<file path="config.mk">
export PLATFORM = ihp-sg13g2
export DESIGN_NAME = fetch_buffer_flat
export DESIGN_NICKNAME = d
export VERILOG_FILES = /design/src/rtl/fetch_pkg.sv /design/src/rtl/fetch_buffer_if.sv /design/src/rtl/fetch_fifo.sv /design/src/rtl/fetch_buffer.sv /design/src/flat_wrapper.sv
export SDC_FILE = /design/constraint.sdc
export NUM_CORES = 1
export LEC_CHECK = 0
export ABC_AREA = 1
export BUFFER_PORTS_ARGS = -buffer_cell sg13g2_buf_4
export CORE_MARGIN = 20
export CORE_UTILIZATION = 40
export DETAILED_ROUTE_END_ITERATION = 10
export PLACE_DENSITY = 0.56
export SYNTH_ARGS = -nofsm -noshare
export SYNTH_HDL_FRONTEND = slang
export SYNTH_SLANG_ARGS = --single-unit
</file>
<file path="constraint.sdc">
create_clock -name clk -period 3.9 [get_ports clk]
set_input_delay 0.39 -clock clk [delete_from_list [all_inputs] [get_ports clk]]
set_output_delay 0.39 -clock clk [all_outputs]
set_load 0.02 [all_outputs]
</file>
<file path="src/rtl/fetch_pkg.sv">
// Shared types and constants for the fetch prefetch buffer.
// Exports NOP_INSTR, DEFAULT_RESET_PC, fetch_entry_t, occ_width().
package fetch_pkg;

   localparam logic [31:0] NOP_INSTR = 32'h0000_0013;
   localparam logic [31:0] DEFAULT_RESET_PC = 32'h0000_0000;

   typedef struct packed {
      logic [31:0] pc;
      logic [31:0] instr;
   } fetch_entry_t;

   function automatic int occ_width(input int depth);
      return $clog2(depth + 1);
   endfunction

endpackage

</file>
<file path="src/rtl/fetch_buffer_if.sv">
// Instruction-memory request/response bundle.
// master = fetch side (drives req), slave = memory side (drives ready/rsp).
interface fetch_buffer_if;

   logic        imem_req_valid;
   logic        imem_req_ready;
   logic [31:0] imem_req_addr;
   logic        imem_rsp_valid;
   logic [31:0] imem_rsp_data;

   modport master (
      output imem_req_valid,
      output imem_req_addr,
      input  imem_req_ready,
      input  imem_rsp_valid,
      input  imem_rsp_data
   );

   modport slave (
      input  imem_req_valid,
      input  imem_req_addr,
      output imem_req_ready,
      output imem_rsp_valid,
      output imem_rsp_data
   );

endinterface

</file>
<file path="src/rtl/fetch_fifo.sv">
// Synchronous FIFO of T with push/pop/clear, async active-low reset.
// Ports: clk, reset, push, push_data, pop, clear, head, count.
module fetch_fifo
   import fetch_pkg::*;
#(
   parameter int  DEPTH = 4,
   parameter type T     = fetch_entry_t
) (
   input  logic                          clk,
   input  logic                          reset,
   input  logic                          push,
   input  T                              push_data,
   input  logic                          pop,
   input  logic                          clear,
   output T                              head,
   output logic [occ_width(DEPTH)-1:0]   count
);

   localparam int PW = (DEPTH > 1) ? $clog2(DEPTH) : 1;
   localparam int CW = occ_width(DEPTH);

   T               mem [DEPTH];
   logic [PW-1:0]  rd_ptr;
   logic [PW-1:0]  wr_ptr;
   logic           do_push;
   logic           do_pop;

   function automatic logic [PW-1:0] inc(input logic [PW-1:0] p);
      return (p == PW'(DEPTH - 1)) ? '0 : p + 1'b1;
   endfunction

   // Pops of an empty FIFO are ignored; a push into a full FIFO
   // is only taken when a pop frees the slot in the same cycle.
   assign do_pop  = pop && (count != '0);
   assign do_push = push && ((count != CW'(DEPTH)) || do_pop);

   always_ff @(posedge clk or negedge reset) begin
      if (!reset) begin
         rd_ptr <= '0;
         wr_ptr <= '0;
         count  <= '0;
      end else if (clear) begin
         rd_ptr <= '0;
         wr_ptr <= '0;
         count  <= '0;
      end else begin
         if (do_push) wr_ptr <= inc(wr_ptr);
         if (do_pop)  rd_ptr <= inc(rd_ptr);
         if (do_push && !do_pop)
            count <= count + 1'b1;
         else if (!do_push && do_pop)
            count <= count - 1'b1;
      end
   end

   always_ff @(posedge clk) begin
      if (do_push && !clear)
         mem[wr_ptr] <= push_data;
   end

   assign head = mem[rd_ptr];

endmodule

</file>
<file path="src/rtl/fetch_buffer.sv">
// Prefetch queue feeding Fetch/Decode: issues imem requests, buffers
// {pc,instr}, flushes on PCSrcE. Ports: clk, reset, imem (if), PCSrcE,
// PCTargetE, StallF, instr_valid, InstrF, PCF, PCPlus4F, occupancy.
// Optional: FETCH_BUF_BYPASS_EN forwards a response straight out when empty.
module fetch_buffer
   import fetch_pkg::*;
#(
   parameter int          DEPTH           = 4,
   parameter int          MAX_OUTSTANDING = 2,
   parameter logic [31:0] RESET_PC        = DEFAULT_RESET_PC
) (
   input  logic                          clk,
   input  logic                          reset,
   fetch_buffer_if.master                imem,
   input  logic                          PCSrcE,
   input  logic [31:0]                   PCTargetE,
   input  logic                          StallF,
   output logic                          instr_valid,
   output logic [31:0]                   InstrF,
   output logic [31:0]                   PCF,
   output logic [31:0]                   PCPlus4F,
   output logic [occ_width(DEPTH)-1:0]   occupancy
);

   localparam int OCW = occ_width(MAX_OUTSTANDING);

   logic [31:0]    fetch_pc;
   logic [OCW-1:0] discard;
   logic [OCW-1:0] outstanding;
   logic [31:0]    pend_pc;
   fetch_entry_t   head_e;
   fetch_entry_t   push_e;
   logic           req_fire;
   logic           rsp_live;
   logic           rsp_take;
   logic           bypass;
   logic           q_push;
   logic           q_pop;

   // Budget counts queued, in-flight and to-be-dropped responses so
   // every accepted request is guaranteed a queue slot.
   assign imem.imem_req_valid = reset && !PCSrcE
      && (int'(occupancy) + int'(outstanding) + int'(discard) < DEPTH)
      && (int'(outstanding) + int'(discard) < MAX_OUTSTANDING);

   assign imem.imem_req_addr = fetch_pc;
   assign req_fire = imem.imem_req_valid && imem.imem_req_ready;

   // A response is live only if it belongs to a tracked request;
   // stale or spurious responses retire nothing from the PC queue.
   assign rsp_live = imem.imem_rsp_valid && (discard == '0)
      && (outstanding != '0);
   assign rsp_take = imem.imem_rsp_valid
      && ((discard != '0) || (outstanding != '0));

`ifdef FETCH_BUF_BYPASS_EN
   assign bypass = rsp_live && !PCSrcE && (occupancy == '0);
`else
   assign bypass = 1'b0;
`endif

   assign q_push = rsp_live && !PCSrcE && !(bypass && !StallF);
   assign q_pop  = (occupancy != '0) && !StallF;

   assign push_e = '{pc: pend_pc, instr: imem.imem_rsp_data};

   fetch_fifo #(
      .DEPTH (MAX_OUTSTANDING),
      .T     (logic [31:0])
   ) u_pc_q (
      .clk       (clk),
      .reset     (reset),
      .push      (req_fire),
      .push_data (fetch_pc),
      .pop       (rsp_live),
      .clear     (PCSrcE),
      .head      (pend_pc),
      .count     (outstanding)
   );

   fetch_fifo #(
      .DEPTH (DEPTH),
      .T     (fetch_entry_t)
   ) u_entry_q (
      .clk       (clk),
      .reset     (reset),
      .push      (q_push),
      .push_data (push_e),
      .pop       (q_pop),
      .clear     (PCSrcE),
      .head      (head_e),
      .count     (occupancy)
   );

   always_ff @(posedge clk or negedge reset) begin
      if (!reset) begin
         fetch_pc <= RESET_PC;
         discard  <= '0;
      end else if (PCSrcE) begin
         fetch_pc <= PCTargetE;
         discard  <= discard + outstanding - OCW'(rsp_take);
      end else begin
         if (req_fire)
            fetch_pc <= fetch_pc + 32'd4;
         if (imem.imem_rsp_valid && (discard != '0))
            discard <= discard - 1'b1;
      end
   end

   always_comb begin
      instr_valid = 1'b0;
      InstrF      = NOP_INSTR;
      PCF         = fetch_pc;
      if (occupancy != '0) begin
         instr_valid = 1'b1;
         InstrF      = head_e.instr;
         PCF         = head_e.pc;
      end else if (bypass) begin
         instr_valid = 1'b1;
         InstrF      = imem.imem_rsp_data;
         PCF         = pend_pc;
      end
   end

   assign PCPlus4F = PCF + 32'd4;

endmodule

</file>
<file path="src/flat_wrapper.sv">
// flat-port wrapper written by rule: the top's interface ports become plain ports
module fetch_buffer_flat import fetch_pkg::*;
#(
   parameter int          DEPTH           = 4,
   parameter int          MAX_OUTSTANDING = 2,
   parameter logic [31:0] RESET_PC        = DEFAULT_RESET_PC
)
  (clk, reset, PCSrcE, PCTargetE, StallF, instr_valid, InstrF, PCF, PCPlus4F, occupancy, imem_imem_req_valid, imem_imem_req_addr, imem_imem_req_ready, imem_imem_rsp_valid, imem_imem_rsp_data);
  fetch_buffer_if imem_i ();
  input  logic clk;
  input  logic reset;
  input  logic PCSrcE;
  input  logic [31:0] PCTargetE;
  input  logic StallF;
  output logic instr_valid;
  output logic [31:0] InstrF;
  output logic [31:0] PCF;
  output logic [31:0] PCPlus4F;
  output logic [occ_width(DEPTH)-1:0] occupancy;
  output wire logic [$bits(imem_i.imem_req_valid)-1:0] imem_imem_req_valid;
  output wire logic [$bits(imem_i.imem_req_addr)-1:0] imem_imem_req_addr;
  input wire logic [$bits(imem_i.imem_req_ready)-1:0] imem_imem_req_ready;
  input wire logic [$bits(imem_i.imem_rsp_valid)-1:0] imem_imem_rsp_valid;
  input wire logic [$bits(imem_i.imem_rsp_data)-1:0] imem_imem_rsp_data;
  assign imem_imem_req_valid = imem_i.imem_req_valid;
  assign imem_imem_req_addr = imem_i.imem_req_addr;
  assign imem_i.imem_req_ready = imem_imem_req_ready;
  assign imem_i.imem_rsp_valid = imem_imem_rsp_valid;
  assign imem_i.imem_rsp_data = imem_imem_rsp_data;
  fetch_buffer #(.DEPTH(DEPTH), .MAX_OUTSTANDING(MAX_OUTSTANDING), .RESET_PC(RESET_PC)) u_core (.clk(clk), .reset(reset), .imem(imem_i), .PCSrcE(PCSrcE), .PCTargetE(PCTargetE), .StallF(StallF), .instr_valid(instr_valid), .InstrF(InstrF), .PCF(PCF), .PCPlus4F(PCPlus4F), .occupancy(occupancy));
endmodule
</file>
; Word level (Yosys, flattened, before mapping)
; Memories as Yosys holds them, arrays and structs flattened.
; Cells that the tools add are included.
[totals]
ff_bits = 45
ramBits = 320
elab_cells = 102
memories = 2
out_inout_bits = 133
input_bits = 70
[mem_list]
columns = memory, depth, word_bits, read_ports, rd_ports_with_merged_regs, write_ports, line_no
row1 = u_core.u_entry_q.mem, 4, 64, 1, 0, 1, fetch_fifo.sv:22  ; T mem [DEPTH];
row2 = u_core.u_pc_q.mem, 2, 32, 1, 0, 1, fetch_fifo.sv:22
[classes]
order_cmp = 2
n_eq_ne = 4
add_sub_neg = 16
muxes = 29
reduce_logical = 41
[ops]
columns = op, n
row1 = 32-bit two-way mux, 4
row2 = "32-bit by 3-bit adder with 32-bit output, second input constant", 2
row3 = 32-bit by 3-bit adder with 32-bit output, 1
row4 = "32-bit by 3-bit < comparator with 1-bit output, second input constant", 1
row5 = "32-bit by 4-bit < comparator with 1-bit output, second input constant", 1
row6 = 2-bit two-way mux, 11
row7 = 1-bit logical AND, 20
row8 = 2-bit nonzero test, 8
row9 = 1-bit two-way mux, 11
row10 = 3-bit two-way mux, 3
row11 = 3-bit nonzero test, 3
row12 = "2-bit by 1-bit adder with 2-bit output, second input constant", 3
row13 = 1-bit zero test, 6
row14 = 3-bit by 2-bit adder with 4-bit output, 1
row15 = "2-bit equality test, second input constant", 2
row16 = "2-bit by 1-bit subtractor with 2-bit output, second input constant", 2
row17 = 2-bit by 2-bit adder with 3-bit output, 1
row18 = "3-bit by 1-bit adder with 3-bit output, second input constant", 1
row19 = 1-bit logical OR, 3
row20 = "3-bit != test, second input constant", 1
row21 = "3-bit by 1-bit subtractor with 3-bit output, second input constant", 1
row22 = "1-bit adder, second input constant", 2
row23 = 2-bit adder, 1
row24 = 2-bit zero test, 1
row25 = other kinds (2), 2

; Depth between registers and ports, before layout
[logic_depth]
depth_word = 12
ltp_mapped = 29

; Hierarchy
; A second synthesis with hierarchy kept.
[hier_totals]
cells_unflattened = 2083
hier_area_um2 = 33641.0
[by_module_without_submodules]
columns = module, n_inst, cells_per_inst, area_each_um2
row1 = fetch_fifo at u_core.u_entry_q, 1, 1317, 22603.2
row2 = fetch_fifo at u_core.u_pc_q, 1, 309, 5599.2
row3 = fetch_buffer, 1, 457, 5438.6

; Worst setup path after synthesis
; OpenSTA, ideal clock, no wires.
[synth_timing]
path_kind = register -> output
startpoint = reg u_core.u_entry_q.count[0]
endpoint = out PCPlus4F[30]
path_buffers = 7
arrival_ns = 2.690
stages_incl_launch_ff = 24
slack_ns = 0.820
path_cell_list = dfrbpq_1 -> buf_8 -> nor2_2 -> nand2_2 -> buf_8 -> inv_8 -> buf_16 -> nor2_1 -> a21oi_2 -> nand4_1 -> buf_4 -> nor3_2 -> nand4_1 -> buf_4 -> nor3_2 -> nand4_1 -> buf_4 -> nor3_2 -> nand4_1 -> buf_4 -> nor3_2 -> nand3_1 -> nor3_2 -> xor2_1
[synth_between]
elab_chain_cells = 3
[synth_lines]
columns = item, line_no
row1 = start: declaration, fetch_fifo.sv:16  ; output logic [occ_width(DEPTH)-1:0] count
row2 = start signal: assignment, fetch_fifo.sv:50  ; count <= count + 1'b1;
row3 = start signal: assignment, fetch_fifo.sv:52  ; count <= count - 1'b1;
row4 = 3-bit nonzero test, fetch_buffer.sv:114  ; if (occupancy != '0) begin
row5 = 32-bit two-way mux, fetch_buffer.sv:114
row6 = via PCF[4], flat_wrapper.sv:17  ; output logic [31:0] PCF;
row7 = 32-bit by 3-bit adder with 32-bit output, fetch_buffer.sv:125  ; assign PCPlus4F = PCF + 32'd4;
row8 = end: declaration, flat_wrapper.sv:18  ; output logic [31:0] PCPlus4F;
; The timed path passes the listed nets, and every way through them passes these cells.

; Final worst setup path
[layout_timing]
startpoint = reg u_core.u_entry_q.rd_ptr[0]
endpoint = out PCPlus4F[31]
[layout_between]
elab_chain_cells = 3
[layout_lines]
columns = item, line_no
row1 = start: declaration, fetch_fifo.sv:23  ; logic [PW-1:0] rd_ptr;
row2 = start signal: assignment, fetch_fifo.sv:48  ; if (do_pop) rd_ptr <= inc(rd_ptr);
row3 = memory read 4 x 64 bit, n/a
row4 = 32-bit two-way mux, fetch_buffer.sv:114
row5 = 32-bit by 3-bit adder with 32-bit output, fetch_buffer.sv:125
; Every way passes these cells.

==> run metrics <==
vias in the first global route 15400; Avg WL per Cell 25.0 um; die width 326 um; final core occ 50.7%; Syn Std Cell Area 0.0328 mm^2; Crit Path Max Fanout 8; total negative setup slack 0 ns; Core ar. 0.0811 mm^2; synth-to-layout area growth 25.2%; hold_ws 0.276 ns; GRT Residual Overflow 0; R2R setup slack 0.90 ns; top_reg_cell synth dfrbpq_1; Routed WL 67500 um; cell area after layout 0.0411 mm^2; cell family with most CP delay buffers and inverters; DR pass1 iterations 4; CP startpoint kind register; Critical Path RT 3.51 ns; register area share after synthesis 54.5%; Placed Area 0.0382 mm^2; Setup crit start u_core.u_entry_q.rd_ptr[0]; Final Hold Vio Count 0; Worst setup EP type primary output; worst r2r dst u_core.imem.imem_req_addr[30]; area leader, netlist dfrbpq_1; I/O Pins 203; Die Ht 326 um; share of cells above drive strength 1 11.8%; 1st-iter DRT viols 557; CTS Buffer Depth 3; Power, Total 14.2 mW; Starting Density 40.5%; Die ar. 0.107 mm^2; Worst-Skew Late Latency 0.28 ns; most used cell, CP buf_1; Synth area leaders dfrbpq_1 (54%), a21oi_1 (7.2%), o21ai_1 (7.2%); routed vias 14700; TritonCTS clock tree done; period utilization 92.5%; # DRC 0; GPL Wtd Cong 0.547; register clock-pin slew on the reported worst setup and hold paths 0.03 ns; min Tclk post-route 3.61 ns; Rel. slew slack 67.6%; first-pass GRT wire length 104000 um; top cell type's share of synthesized area 54.5%; Cell Rows 75; remaining antenna violation count 0; Finish-stage setup viols 0; vias per inst 5.45; WHS Path Cells 3; status finished, final reports clean; final net count 2767; critical path's slowest cell dfrbpq_1; count of buffer and inverter cells on the critical path 9; Metal4 WL post-DR 808 um; peak supply drop 5210 uV; Yosys warning count 1; Metal3 wire len 32900 um; critical path data arrival time 3.22 ns; worst min-delay path class in -> reg; Root Buffer buf_16; port bufs 202; Tapcell Cnt 0; Slew Viols, Final 0; H-tree levels 3; worst slew pin tran 0.812 ns; max-capacitance violation count 0; Synth top cells by count dfrbpq_1 (365), a21oi_1 (261), o21ai_1 (261), nand2_1 (230), inv_1 (206); area of the multi-input gates 0.0123 mm^2; count leader, synth dfrbpq_1; worst reg2reg path startpoint u_core.imem.imem_req_addr[3]; Fmax achieved 277 MHz; Mapped Cells 2051; worst path cell trace buf_1 > buf_2 > buf_1 > buf_1 > buf_1 > buf_2 > o21ai_1 > a22oi_1 > and2_1 > nand4_1 > buf_4 > nor3_2 > nand4_1 > nor3_2 > nand3_1 > buf_2 > nor3_2 > nand3_1 > nand2_1 > buf_4; gr usage total 8.22%; placed cell count 2609; Clock Sinks 365; FF+latch count, synth 365; post-route setup slack 0.291 ns; max-fanout violation count 0; clock buffer count from CTS 55; Setup WS pre-CTS 0.0786 ns; Layout Skew 0.00638 ns; Pwr per Cell Area 345 mW/mm^2; R2R cell count 28; Post-DP HPWL 53400 um; register area 0.0179 mm^2; initial antenna violation count 0; critical path class reg -> out; Crit path largest cell delay 0.20 ns; Hold Path Sink u_core.u_entry_q.mem[2][10]; n_diodes 0; Fillers 4645; mean post-synth cell area 16.0 um^2; Post-Layout Cell Count 2698; leakage 2740 nW; WL Metal2 33700 um; post-synth cell types 32; Worst Min Path Start imem_imem_rsp_data[10]; largest net degree at the start of global routing 9
## routing by layer
metal | vias to the layer above | part of all wire (%) | GRT usage [%]
Metal5 | - | 0 | 0
Metal3 | 127 | 49 | 14.7
Metal4 | 0 | 1.2 | 0
Metal2 | 6602 | 50 | 18.6
Metal1 | 7987 | - | -
## cell usage in the layout, fill, tap and decap left out, types with 5 or more instances in the layout
master / instances
a22oi_1: 45
nor2b_1: 11
nor2_2: 12
buf_16: 57
nand2_1: 230
xnor2_1: 23
nand4_1: 5
inv_1: 206
nor3_1: 6
a21oi_1: 261
tiehi: 320
nand2_2: 14
mux2_1: 90
and2_1: 8
nor2_1: 177
buf_1: 220
nand2b_1: 59
buf_8: 5
nand3_1: 61
buf_4: 205
xor2_1: 10
dfrbpq_1: 365
nor3_2: 6
a21o_1: 17
o21ai_1: 261
buf_2: 15
## state kept, by name, summed over array words and instances (netlist names), 2 cells and up
signal and count:
u_core.u_entry_q.wr_ptr 2, u_core.discard 2, u_core.imem.imem_req_addr 32, u_core.u_pc_q.mem 64, u_core.u_entry_q.rd_ptr 2, u_core.u_entry_q.mem 256
u_core.u_entry_q.count 3, u_core.u_pc_q.count 2
## logic make-up (layout without fill, tap and decap cells)
family / Yosys count / in the layout / synth area share, %
compound gates: 587 / 587 / 16.7
xor+xnor: 33 / 33 / 1.46
simple gates: 592 / 592 / 14.4
mux: 90 / 90 / 4.97
other cells: 1 / 320 / 0.0221
flops: 365 / 365 / 54.5
buf+inv: 383 / 711 / 7.92
## layout make-up
type,instances,share of cell area (%)
tie cells,320,5.65
inverters,209,2.81
clock buffers,58,6.35
repair buffers,444,11.7
flip-flops and latches,365,43.5
multi-input cells,1302,30.0
## worst register-to-register path, delay by kind of cell (launching register included)
family                 cells  stage delay [ns]
buffers and inverters      2             0.14
flip-flops                 1             0.23
AND/OR/NAND/NOR           26             2.52
## report_power, final
group | total, mW | switching [mW] | internal [mW]
Combinational | 4.50 | 2.57 | 1.93
Clock | 3.26 | 1.12 | 2.14
Sequential | 6.41 | 0.270 | 6.14
Total | 14.2 | 3.95 | 10.2
## what timing repair did
item | 4_1_cts | 5_1_grt
setup buffers | 3 | 28
endpoints found under the setup margin | 6 | 6
resized for setup | 0 | 6
pin swaps | 2 | 13
hold buffers | 0 | 0
## worst max-delay path by stage
stage	to	depth (start not counted)
after global routing	PCPlus4F[31]	23
after global placement	PCPlus4F[31]	19
final	PCPlus4F[31]	20
after detailed placement	PCPlus4F[30]	17
after CTS	PCPlus4F[30]	18
after floorplan	PCPlus4F[30]	23
(Power assumes the default switching activity.)
